<file path="src/rtl/pe_feeder.sv">
// Operand feeder for one PE: holds a neuron's data/weight pairs, streams them
// back-to-back on start, waits out the PE latency and latches the result.
module pe_feeder #(
  parameter int INPUT_WIDTH    = 8,
  parameter int WEIGHT_WIDTH   = 8,
  parameter int INPUT_NUM      = 32,
  parameter int PE_OUT_WIDTH   = 8,
  parameter int RESULT_LATENCY = 2,
  parameter int LOAD_WIDTH     = (INPUT_WIDTH > WEIGHT_WIDTH) ? INPUT_WIDTH : WEIGHT_WIDTH
) (
  input  logic                          clk,
  input  logic                          reset,
  input  logic                          load_en,
  input  logic                          load_sel,
  input  logic [$clog2(INPUT_NUM)-1:0]  load_addr,
  input  logic [LOAD_WIDTH-1:0]         load_value,
  input  logic                          start,
  output logic                          busy,
  output logic                          done,
  output logic                          new_weight,
  output logic                          input_available,
  output logic [INPUT_WIDTH-1:0]        input_data,
  output logic [WEIGHT_WIDTH-1:0]       weight,
  input  logic [PE_OUT_WIDTH-1:0]       pe_out,
  output logic [PE_OUT_WIDTH-1:0]       result,
  output logic                          result_valid
);

  localparam int ADDR_W  = $clog2(INPUT_NUM);
  localparam int BEAT_W  = $clog2(INPUT_NUM + 1);
  localparam int DRAIN_W = $clog2(RESULT_LATENCY + 1);
  localparam logic [ADDR_W:0]       NUM_A      = INPUT_NUM[ADDR_W:0];
  localparam logic [BEAT_W-1:0]     BEAT_END   = INPUT_NUM[BEAT_W-1:0];
  localparam logic [DRAIN_W-1:0]    DRAIN_INIT = RESULT_LATENCY[DRAIN_W-1:0];

  typedef enum logic [1:0] {IDLE, STREAM, DRAIN} state_t;

  state_t                    state, state_d;
  logic [BEAT_W-1:0]         beat_cnt, beat_d;
  logic [DRAIN_W-1:0]        drain_cnt, drain_d;
  logic                      busy_d, done_d, nw_d, ia_d, rv_d;
  logic [INPUT_WIDTH-1:0]    idata_d;
  logic [WEIGHT_WIDTH-1:0]   wt_d;
  logic [PE_OUT_WIDTH-1:0]   result_d;

  logic [INPUT_WIDTH-1:0]    data_mem   [INPUT_NUM];
  logic [WEIGHT_WIDTH-1:0]   weight_mem [INPUT_NUM];

  // A load coinciding with start is written at once; the overwritten entry is
  // kept here so the run that just began still streams the old operand.
  logic                      sh_vld, sh_sel;
  logic [ADDR_W-1:0]         sh_addr;
  logic [INPUT_WIDTH-1:0]    sh_data;
  logic [WEIGHT_WIDTH-1:0]   sh_wt;

  logic                      start_acc, load_ok;
  logic [ADDR_W-1:0]         beat_idx;
  logic [INPUT_WIDTH-1:0]    beat_data;
  logic [WEIGHT_WIDTH-1:0]   beat_wt;

  assign start_acc = start && (state == IDLE);
  assign load_ok   = load_en && (state == IDLE) && ({1'b0, load_addr} < NUM_A);
  assign beat_idx  = beat_cnt[ADDR_W-1:0];

  always_comb begin
    beat_data = data_mem[beat_idx];
    beat_wt   = weight_mem[beat_idx];
    if (sh_vld && (sh_addr == beat_idx)) begin
      if (sh_sel) beat_wt   = sh_wt;
      else        beat_data = sh_data;
    end
  end

  always_ff @(posedge clk) begin
    if (load_ok) begin
      if (load_sel) weight_mem[load_addr] <= load_value[WEIGHT_WIDTH-1:0];
      else          data_mem[load_addr]   <= load_value[INPUT_WIDTH-1:0];
    end
    if (start_acc) begin
      sh_sel  <= load_sel;
      sh_addr <= load_addr;
      sh_data <= data_mem[load_addr];
      sh_wt   <= weight_mem[load_addr];
    end
  end

  always_comb begin
    state_d  = state;
    beat_d   = beat_cnt;
    drain_d  = drain_cnt;
    busy_d   = busy;
    done_d   = 1'b0;
    nw_d     = 1'b0;
    ia_d     = 1'b0;
    idata_d  = '0;
    wt_d     = '0;
    result_d = result;
    rv_d     = result_valid;
    case (state)
      IDLE: begin
        if (start) begin
          state_d = STREAM;
          beat_d  = BEAT_W'(1);
          busy_d  = 1'b1;
          rv_d    = 1'b0;
          nw_d    = 1'b1;
          ia_d    = 1'b1;
          idata_d = data_mem[0];
          wt_d    = weight_mem[0];
        end
      end
      STREAM: begin
        if (beat_cnt == BEAT_END) begin
          state_d = DRAIN;
          drain_d = DRAIN_INIT;
        end else begin
          nw_d    = 1'b1;
          ia_d    = 1'b1;
          idata_d = beat_data;
          wt_d    = beat_wt;
          beat_d  = beat_cnt + 1'b1;
        end
      end
      DRAIN: begin
        if (drain_cnt == DRAIN_W'(1)) begin
          state_d  = IDLE;
          drain_d  = '0;
          beat_d   = '0;
          result_d = pe_out;
          rv_d     = 1'b1;
          done_d   = 1'b1;
          busy_d   = 1'b0;
        end else begin
          drain_d = drain_cnt - 1'b1;
        end
      end
      default: state_d = IDLE;
    endcase
  end

  always_ff @(posedge clk or negedge reset) begin
    if (!reset) begin
      state           <= IDLE;
      beat_cnt        <= '0;
      drain_cnt       <= '0;
      sh_vld          <= 1'b0;
      busy            <= 1'b0;
      done            <= 1'b0;
      new_weight      <= 1'b0;
      input_available <= 1'b0;
      input_data      <= '0;
      weight          <= '0;
      result          <= '0;
      result_valid    <= 1'b0;
    end else begin
      state           <= state_d;
      beat_cnt        <= beat_d;
      drain_cnt       <= drain_d;
      if (start_acc) sh_vld <= load_ok;
      busy            <= busy_d;
      done            <= done_d;
      new_weight      <= nw_d;
      input_available <= ia_d;
      input_data      <= idata_d;
      weight          <= wt_d;
      result          <= result_d;
      result_valid    <= rv_d;
    end
  end

endmodule

</file>
<file path="config.mk">
export PLATFORM = ihp-sg13g2
export DESIGN_NAME = pe_feeder
export DESIGN_NICKNAME = d
export VERILOG_FILES = /design/src/rtl/pe_feeder.sv
export SDC_FILE = /design/constraint.sdc
export NUM_CORES = 1
export LEC_CHECK = 0
export BUFFER_PORTS_ARGS = -buffer_cell sg13g2_buf_2
export CAP_MARGIN = 30
export CORE_ASPECT_RATIO = 0.6
export CORE_MARGIN = 22
export CORE_UTILIZATION = 45
export DETAILED_ROUTE_END_ITERATION = 6
export PLACE_DENSITY = 0.69
export SLEW_MARGIN = 15
export SYNTH_ARGS = -nofsm -noshare
export SYNTH_HDL_FRONTEND = slang
export SYNTH_SLANG_ARGS = --single-unit
</file>
<file path="constraint.sdc">
create_clock -name clk -period 1.8 [get_ports clk]
set_clock_uncertainty 0.1 [all_clocks]
set_input_delay 0.18 -clock clk [delete_from_list [all_inputs] [get_ports clk]]
set_output_delay 0.18 -clock clk [all_outputs]
set_load 0.1 [all_outputs]
</file>
==> impl_metrics.env, run 1 <==
export IMPL_clock_path_buffers=3
export IMPL_vias_per_cell=6.68
export IMPL_powerDensity_nw_per_um2=567
export IMPL_leakage_uw=4.10
export IMPL_placed_cell_area_um2=61900
export IMPL_synth_mux_area_share_pct=35.3
export IMPL_final_common_cell="mux2_1"
export IMPL_stdcell_count=3117
export IMPL_area_growth_synth_to_final_pct=17.6
export IMPL_ir_drop_mv=13.9
export IMPL_finalMaxSlewViolations=0
export IMPL_rsz0062_at_grt="no"
export IMPL_power_internal_uw=29900
export IMPL_p_seq_share_pct=48.1
export IMPL_grt_ovfl_total=0
export IMPL_synth_compound_area_share_pct=3.54
export IMPL_finalSetupViolCount=0
export IMPL_dp_cells=3004
export IMPL_worst_path_most_repeated_cell="buf_2"
export IMPL_max_freq_ghz=0.568
export IMPL_synth_comb_area_leader="multiplexers"
export IMPL_finalHoldViolations=0
export IMPL_p_total_uw=37800
export IMPL_reg2reg_slack_ns=0.04
export IMPL_cp_required_ns=1.91
export IMPL_grt_pass1_vias=22400
export IMPL_drt_wirelength_per_cell_um=45.7
export IMPL_worst_path_buf_inv=5
export IMPL_routed_wl_um=143000
export IMPL_htree_levels=4
export IMPL_swShare_pct=20.9
export IMPL_row_count=72
export IMPL_clock_sinks=573
export IMPL_syn_area_per_cell_um2=24.9
export IMPL_end_kind="flop"
export IMPL_critPathKind="in -> reg"
export IMPL_arrival_ns=1.87
export IMPL_path_max_fanout=8
export IMPL_fin_tns_setup_ns=0
export IMPL_synthFlopType="dfrbpq_1"
export IMPL_status="finished, violations left"
export IMPL_drive_above_1_share_pct=11.5
export IMPL_period_needed_ns=1.76
export IMPL_final_nets=3136
export IMPL_start_util_pct=45.5
export IMPL_synth_xor_area_share_pct=0.128
export IMPL_synth_simple_gate_area_share_pct=5.49
export IMPL_gp_congestion=0.556
export IMPL_nWellTaps=0
export IMPL_path_clk_slew_ns=0.03
export IMPL_first_iter_violations=1131
export IMPL_hp_class="in -> reg"
export IMPL_yosys_area_top_type_share_pct=49.6
export IMPL_worstMarginPinSlew_ns=0.421
export IMPL_pwr_share_clk_pct=31.6
export IMPL_place_hpwl_um=113000
export IMPL_ys_seq_elements=573
export IMPL_ioPinCount=55
export IMPL_dieWidth_um=502
export IMPL_drc=0
export IMPL_startpoint_type="input port"
export IMPL_yosysWarnings=1
export IMPL_die_area_um2=160000
export IMPL_track_usage_pct=11.3
export IMPL_cts_root_buf="buf_16"
export IMPL_clock_latency_ns=0.34
export IMPL_io_buffers=54
export IMPL_pwr_share_comb_pct=20.3
export IMPL_switchingPower_uw=7880
export IMPL_dieHeight_um=319
export IMPL_drt_first_pass_iters=5
export IMPL_mostFrequentLayoutCells="643 x mux2_1, 573 x dfrbpq_1, 534 x tiehi"
export IMPL_coreArea_um2=124000
export IMPL_final_area_um2=66600
export IMPL_synth_top_area_cell="dfrbpq_1"
export IMPL_antenna_found_initial=0
export IMPL_ys_types=38
export IMPL_period_share_pct=97.8
export IMPL_violations="max-fanout violations"
export IMPL_grt_max_degree=17
export IMPL_synth_area_um2=56600
export IMPL_numCtsBuffers=89
export IMPL_crit_chain="dlygate4sd3_1 > buf_2 > inv_1 > nor4_1 > buf_2 > and2_1 > nand2_1 > buf_2 > mux2_1"
export IMPL_dr_total_vias=20800
export IMPL_synth_seq_area_share_pct=49.6
export IMPL_syn_instance_count=2271
export IMPL_critical_path_top_delay_family="buffers and inverters"
export IMPL_ys_top_cells_by_area="dfrbpq_1 50%, mux2_1 21%, mux4_1 15%"
export IMPL_max_stage_delay_ns=0.34
export IMPL_post_route_util_pct=53.5
export IMPL_grt_pass1_wl_um=199000
export IMPL_antenna_left=0
export IMPL_cts_tree="built"
export IMPL_drv_fanout=1
export IMPL_slowest_stage="dlygate4sd3_1"
export IMPL_drv_cap=0
export IMPL_slew_headroom_pct=83.2
export IMPL_n_antenna_cell=0
==> worst register-to-register path: stages, from the launching register on <==
cell      delay [ns]
dfrbpq_1        0.28
buf_8           0.15
buf_1           0.23
nand2_1         0.20
a221oi_1        0.29
nand2b_1        0.22
nand4_1         0.10
o21ai_1         0.06
==> stage by stage <==
step,worst slack [ns],hold WS [ns]
5_1_grt,0.0238,0.0287
2_1_floorplan,0.512,0.169
4_1_cts,0.0750,0.0102
3_3_place_gp,0.121,0.183
3_5_place_dp,-0.141,0.195
6_report,0.0404,0.0593
==> registers in the layout, indices dropped and copies added (netlist names), 2 cells and up <==
| name | flops |
|---|---|
| sh_wt | 8 |
| data_mem | 256 |
| weight | 8 |
| weight_mem | 256 |
| state | 2 |
| drain_cnt | 2 |
| result | 8 |
| input_data | 8 |
| sh_addr | 5 |
| sh_data | 8 |
| beat_cnt | 6 |
==> synthesized netlist by cell type (3+ instances only) <==
cell type and number:
nor2_2 10, nand2_1 66, and2_1 23, mux2_1 643, nor2_1 91, buf_4 88
mux4_1 218, and3_1 11, nor3_1 8, inv_1 16, nand2b_1 26, nor4_1 9
nand3b_1 5, a21oi_1 23, nor2b_1 26, or2_1 9, a21o_1 17, a22oi_1 77
nand2_2 3, buf_2 64, o21ai_1 53, dfrbpq_1 573, nand4_1 12, xor2_1 4
buf_1 83, buf_8 35, nand3_1 49, a221oi_1 16
==> per-layer routing <==
layer / routed length [um] / global-route usage (%)
Metal2: 58800 / 21.3
Metal3: 79000 / 22.9
Metal4: 3300 / 0.166
Metal5: 1450 / 0.359
==> power groups by stage <==
stage,Combinational (uW),Clock (uW),Sequential [uW]
floorplan,5300,0,18600
global placement,7420,0,18300
detailed placement,7490,0,18300
CTS,7520,11900,18200
global route,7890,12300,18200
finish,7670,11900,18200
==> worst paths after layout <==
kind / from / to / cells after the start
worst min-delay path: load_value[4] / data_mem[13][4] / 2
min in group asynchronous: reset / done / 2
max in group asynchronous: reset / beat_cnt[0] / 4
worst min register to register: sh_addr[3] / sh_addr[3] / 2
worst max-delay path: load_en / data_mem[12][3] / 9
worst max register to register: beat_cnt[4] / input_data[6] / 7
==> layout make-up <==
type                            instances  area (um2)
Clock buffer                           98        4420
Fill cell                            6292       57900
Inverter                               18         105
Multi-Input combinational cell       1409       25200
Sequential cell                       573       28100
Tie cell                              534        3880
Timing Repair Buffer                  485        4960
==> repair_timing <==
| item | in CTS | in global routing |
|---|---|---|
| endpoints found under the setup margin | 0 | 9 |
| setup buffers | 0 | 2 |
| resized for setup | 0 | 0 |
| hold buffers | 13 | 0 |
| hold endpoints to repair | 16 | 0 |
==> cells by family (layout without fill, tap and decap cells) <==
kind of cell	count (synthesis)	in the layout
flip-flops	573	573
buffers and inverters	288	601
other	1	534
AND/OR/NAND/NOR	355	355
XOR/XNOR	5	5
AO/OA/AOI/OAI	188	188
multiplexers	861	861
(Power assumes the default switching activity.)
==> run 2, diff against run 1 <==
PLACE_DENSITY = 0.6   (was 0.69)
==> run 2 against run 1 <==
The flow still finishes with violations (max-fanout violations). Global-route usage up 0.23 points. Design area grew 0.52%. Die area unchanged. Count of clock-buffer cells in the layout did not move. First-iteration DRC count increased by 0.80%. Clock power hardly changed. Combinational power up 2%.
==> impl_metrics.env, run 2 (synthesis results as in run 1) <==
export IMPL_io_buffers=54
export IMPL_drv_cap=0
export IMPL_final_area_um2=66900
export IMPL_row_count=72
export IMPL_max_stage_delay_ns=0.23
export IMPL_fin_tns_setup_ns=0
export IMPL_end_kind="flop"
export IMPL_rsz0062_at_grt="no"
export IMPL_period_needed_ns=1.73
export IMPL_die_area_um2=160000
export IMPL_cts_tree="built"
export IMPL_antenna_left=0
export IMPL_finalSetupViolCount=0
export IMPL_area_growth_synth_to_final_pct=18.2
export IMPL_track_usage_pct=11.5
export IMPL_ir_drop_mv=11.1
export IMPL_mostFrequentLayoutCells="643 x mux2_1, 573 x dfrbpq_1, 534 x tiehi"
export IMPL_clock_sinks=573
export IMPL_drive_above_1_share_pct=11.7
export IMPL_max_freq_ghz=0.578
export IMPL_routed_wl_um=144000
export IMPL_final_common_cell="mux2_1"
export IMPL_gp_congestion=0.522
export IMPL_path_clk_slew_ns=0.03
export IMPL_slowest_stage="mux4_1"
export IMPL_numCtsBuffers=89
export IMPL_worst_path_most_repeated_cell="buf_8"
export IMPL_dr_total_vias=20600
export IMPL_final_nets=3134
export IMPL_start_util_pct=45.5
export IMPL_postCtsSetupRepairBufs=0
export IMPL_finalMaxSlewViolations=0
export IMPL_dieWidth_um=502
export IMPL_status="finished, violations left"
export IMPL_critPathKind="reg -> reg"
export IMPL_rr_worst_depth=8
export IMPL_violations="max-fanout violations"
export IMPL_powerDensity_nw_per_um2=567
export IMPL_clock_path_buffers=3
export IMPL_worst_path_buf_inv=3
export IMPL_top_regs="data_mem x256, weight_mem x256"
export IMPL_path_depth=8
export IMPL_ioPinCount=55
export IMPL_drt_first_pass_iters=5
export IMPL_drc=0
export IMPL_drt_wirelength_per_cell_um=46.4
export IMPL_finalHoldViolations=0
export IMPL_worstMarginPinSlew_ns=0.465
export IMPL_crit_chain="buf_8 > buf_2 > buf_8 > mux4_1 > mux2_1 > a22oi_1 > a21oi_1 > nand2b_1"
export IMPL_place_hpwl_um=114000
export IMPL_drv_fanout=1
export IMPL_nWellTaps=0
export IMPL_grt_pass1_wl_um=202000
export IMPL_period_share_pct=96.0
export IMPL_vias_per_cell=6.61
export IMPL_startpoint_type="flop"
export IMPL_coreArea_um2=124000
export IMPL_grt_pass1_vias=22700
export IMPL_cts_root_buf="buf_16"
export IMPL_htree_levels=4
export IMPL_dieHeight_um=319
export IMPL_first_iter_violations=1140
export IMPL_critical_path_top_delay_family="buffers and inverters"
export IMPL_arrival_ns=1.84
export IMPL_placed_cell_area_um2=62300
export IMPL_antenna_found_initial=0
export IMPL_slew_headroom_pct=81.5
export IMPL_num_fill_cells=6359
export IMPL_leakage_uw=4.08
export IMPL_hp_class="in -> reg"
export IMPL_path_max_fanout=8
export IMPL_holdPathStages=2
export IMPL_clock_latency_ns=0.34
export IMPL_grt_ovfl_total=0
export IMPL_grt_max_degree=17
export IMPL_n_antenna_cell=0
export IMPL_cp_required_ns=1.91
export IMPL_hold_worst_slack_ns=0.0642
run 2: layout make-up:
class | count | area [um2] | area share (%)
Multi-Input combinational cell | 1409 | 25200 | 37.6
Timing Repair Buffer | 483 | 5310 | 7.93
Tie cell | 534 | 3880 | 5.79
Sequential cell | 573 | 28100 | 41.9
Clock buffer | 98 | 4420 | 6.61
Inverter | 18 | 105 | 0.157
run 2: metrics by stage:
stage          worst slack, ns  total power (uW)  utilization, %  std cells
2_1_floorplan            0.512             23900               -       2804
4_1_cts                 0.0400             37800            53.8       3115
6_report                0.0712             38000            53.8       3115
5_1_grt               0.000955             38700            53.8       3115
3_5_place_dp            0.0341             25900            50.0       3003
3_3_place_gp            0.0173             25900            50.0       3003
run 2: final timing paths:
path / from / endpoint / slack, ns
max in group asynchronous: reset / weight[5] / 0.77
setup / recovery: beat_cnt[2] / input_data[2] / 0.07
hold reg to reg: sh_vld / sh_vld / 0.20
setup reg to reg: beat_cnt[2] / input_data[2] / 0.07
hold / removal: load_value[2] / weight_mem[13][2] / 0.06
min in group asynchronous: reset / result[1] / 0.36
run 2: where the power goes:
part	total, uW	internal (uW)	switching (uW)
combinational	7790	4280	3510
sequential	18200	17900	275
clock	12000	7860	4130
run 2: per-layer routing:
layer   routed length [um]  share of wire, %  GRT usage, %  up-vias
Metal5                 669              0.46         0.156        -
Metal4                2830               2.0         0.106       27
Metal2               59200                41          21.3     9855
Metal1                   -                 -             -    10300
Metal3               81700                57          23.9      426
run 2: worst reg2reg max path, delay by kind of cell, from the launching register on:
kind	cells	stage delay [ns]
mux	2	0.43
compound gates	2	0.34
flops	1	0.19
buf+inv	3	0.43
simple gates	1	0.10
run 2: what timing repair did:
action / 4_1_cts / 5_1_grt
gates resized for setup: 0 / 4
endpoints found under the setup margin: 0 / 6
hold buffers: 14 / 0
endpoints found under the hold margin: 22 / 0
==> run 3, diff against run 2 <==
CTS_BUF_LIST = sg13g2_buf_4 sg13g2_buf_8   (was default)
==> run 3 against run 2 <==
The run still ends with max-fanout violations unresolved. Via count is 0.53% higher. Clock power is 38% lower. Non-clock buffer count is 2 higher. Routed wire length hardly changed. Sequential power hardly changed. Worst hold slack worse by 0.0031 ns. Critical endpoint unchanged.
==> impl_metrics.env, run 3 (synthesis results as in run 1) <==
export IMPL_rsz0062_at_grt="no"
export IMPL_finalHoldViolations=0
export IMPL_power_internal_uw=26100
export IMPL_finalSetupViolCount=0
export IMPL_r2r_start="beat_cnt[0]"
export IMPL_holdPathStages=2
export IMPL_pwr_share_clk_pct=22.4
export IMPL_gp_congestion=0.522
export IMPL_powerDensity_nw_per_um2=515
export IMPL_fin_tns_setup_ns=0
export IMPL_arrival_ns=1.87
export IMPL_drv_cap=0
export IMPL_ioPinCount=55
export IMPL_cp_required_ns=1.95
export IMPL_area_growth_synth_to_final_pct=14.6
export IMPL_rr_worst_depth=9
export IMPL_finalMaxSlewViolations=0
export IMPL_antenna_found_initial=0
export IMPL_track_usage_pct=11.5
export IMPL_top_regs="data_mem x256, weight_mem x256"
export IMPL_numCtsBuffers=89
export IMPL_crit_end="input_data[2]"
export IMPL_antenna_left=0
export IMPL_grt_ovfl_total=0
export IMPL_period_needed_ns=1.73
export IMPL_end_kind="flop"
export IMPL_drt_wirelength_per_cell_um=46.3
export IMPL_startpoint="beat_cnt[0]"
export IMPL_n_antenna_cell=0
export IMPL_vias_per_cell=6.64
export IMPL_cts_tree="built"
export IMPL_max_freq_ghz=0.580
export IMPL_coreArea_um2=124000
export IMPL_io_buffers=54
export IMPL_final_common_cell="mux2_1"
export IMPL_clock_sinks=573
export IMPL_dr_total_vias=20700
export IMPL_path_clk_slew_ns=0.04
export IMPL_cts_root_buf="buf_8"
export IMPL_ir_drop_mv=14.4
export IMPL_start_util_pct=45.5
export IMPL_hold_worst_slack_ns=0.0612
export IMPL_swShare_pct=21.7
export IMPL_critPathKind="reg -> reg"
export IMPL_path_max_fanout=8
export IMPL_leakage_uw=4.13
export IMPL_slew_headroom_pct=81.9
export IMPL_clock_latency_ns=0.38
export IMPL_drive_above_1_share_pct=11.7
export IMPL_die_area_um2=160000
export IMPL_htree_levels=4
export IMPL_dieHeight_um=319
export IMPL_place_hpwl_um=114000
export IMPL_final_nets=3136
export IMPL_drc=0
export IMPL_startpoint_type="flop"
export IMPL_period_share_pct=95.8
export IMPL_pwr_share_comb_pct=23.4
export IMPL_status="finished, violations left"
export IMPL_routed_wl_um=144000
export IMPL_row_count=72
export IMPL_dieWidth_um=502
export IMPL_hp_class="in -> reg"
export IMPL_postCtsSetupRepairBufs=0
export IMPL_p_seq_share_pct=54.3
export IMPL_r2r_end="input_data[2]"
export IMPL_drt_first_pass_iters=5
export IMPL_first_iter_violations=1155
export IMPL_grt_max_degree=17
export IMPL_mostFrequentLayoutCells="643 x mux2_1, 573 x dfrbpq_1, 534 x tiehi"
export IMPL_nWellTaps=0
export IMPL_grt_pass1_vias=22600
export IMPL_drv_fanout=1
export IMPL_worstMarginPinSlew_ns=0.453
export IMPL_reg2reg_slack_ns=0.07
export IMPL_violations="max-fanout violations"
export IMPL_grt_pass1_wl_um=201000
export IMPL_switchingPower_uw=7240
export IMPL_clock_path_buffers=3
-- run 3: critical path: stages, from the launching register on --
cell      delay, ns
dfrbpq_1       0.24
buf_8          0.13
buf_2          0.13
buf_8          0.12
buf_4          0.15
mux4_1         0.15
mux2_1         0.14
a22oi_1        0.20
a21oi_1        0.12
nand2b_1       0.10
-- run 3: worst min-delay path by stage --
| stage | from | to | slack (ns) |
|---|---|---|---|
| after global routing | load_value[3] | weight_mem[2][3] | 0.008 |
| after global placement | sh_vld | sh_vld | 0.18 |
| after detailed placement | sh_addr[3] | sh_addr[3] | 0.19 |
| after floorplan | beat_cnt[5] | beat_cnt[5] | 0.17 |
| after CTS | load_value[2] | weight_mem[14][2] | 0.003 |
| final | load_value[3] | weight_mem[2][3] | 0.06 |
-- run 3: final cells by class --
class                           instances  area (um2)
Tie cell                              534        3880
Multi-Input combinational cell       1409       25200
Clock buffer                           98        2310
Timing Repair Buffer                  485        5350
Fill cell                            6538       59600
Inverter                               18         105
Sequential cell                       573       28100
-- run 3: power by group through the flow --
stage | registers [uW] | clock network (uW) | logic (uW)
2_1_floorplan | 18600 | 0 | 5300
3_3_place_gp | 18300 | 0 | 7620
3_5_place_dp | 18300 | 0 | 7640
4_1_cts | 18100 | 7450 | 7680
5_1_grt | 18100 | 7910 | 8060
6_report | 18100 | 7470 | 7800
-- run 3: what timing repair did --
| item | 4_1_cts | 5_1_grt |
|---|---|---|
| endpoints found under the setup margin | 0 | 6 |
| gates resized for setup | 0 | 4 |
| endpoints found under the hold margin | 27 | 5 |
| hold buffers | 15 | 1 |
-- run 3: stage by stage --
stage	power [uW]	instances	util [%]	worst slack [ns]	area [um2]
finish	33400	3117	52.1	0.0748	64900
global placement	25900	3003	50.0	0.0173	62300
CTS	33200	3116	52.1	0.0443	64800
floorplan	23900	2804	-	0.512	60500
global route	34100	3117	52.1	0.00139	64900
detailed placement	25900	3003	50.0	0.0341	62300
-- run 3: per-layer routing --
| layer | wire [um] | vias up | track usage, % |
|---|---|---|---|
| Metal1 | - | 10300 | - |
| Metal2 | 59200 | 9935 | 21.2 |
| Metal3 | 81500 | 442 | 23.9 |
| Metal4 | 2780 | 30 | 0.109 |
| Metal5 | 815 | - | 0.158 |
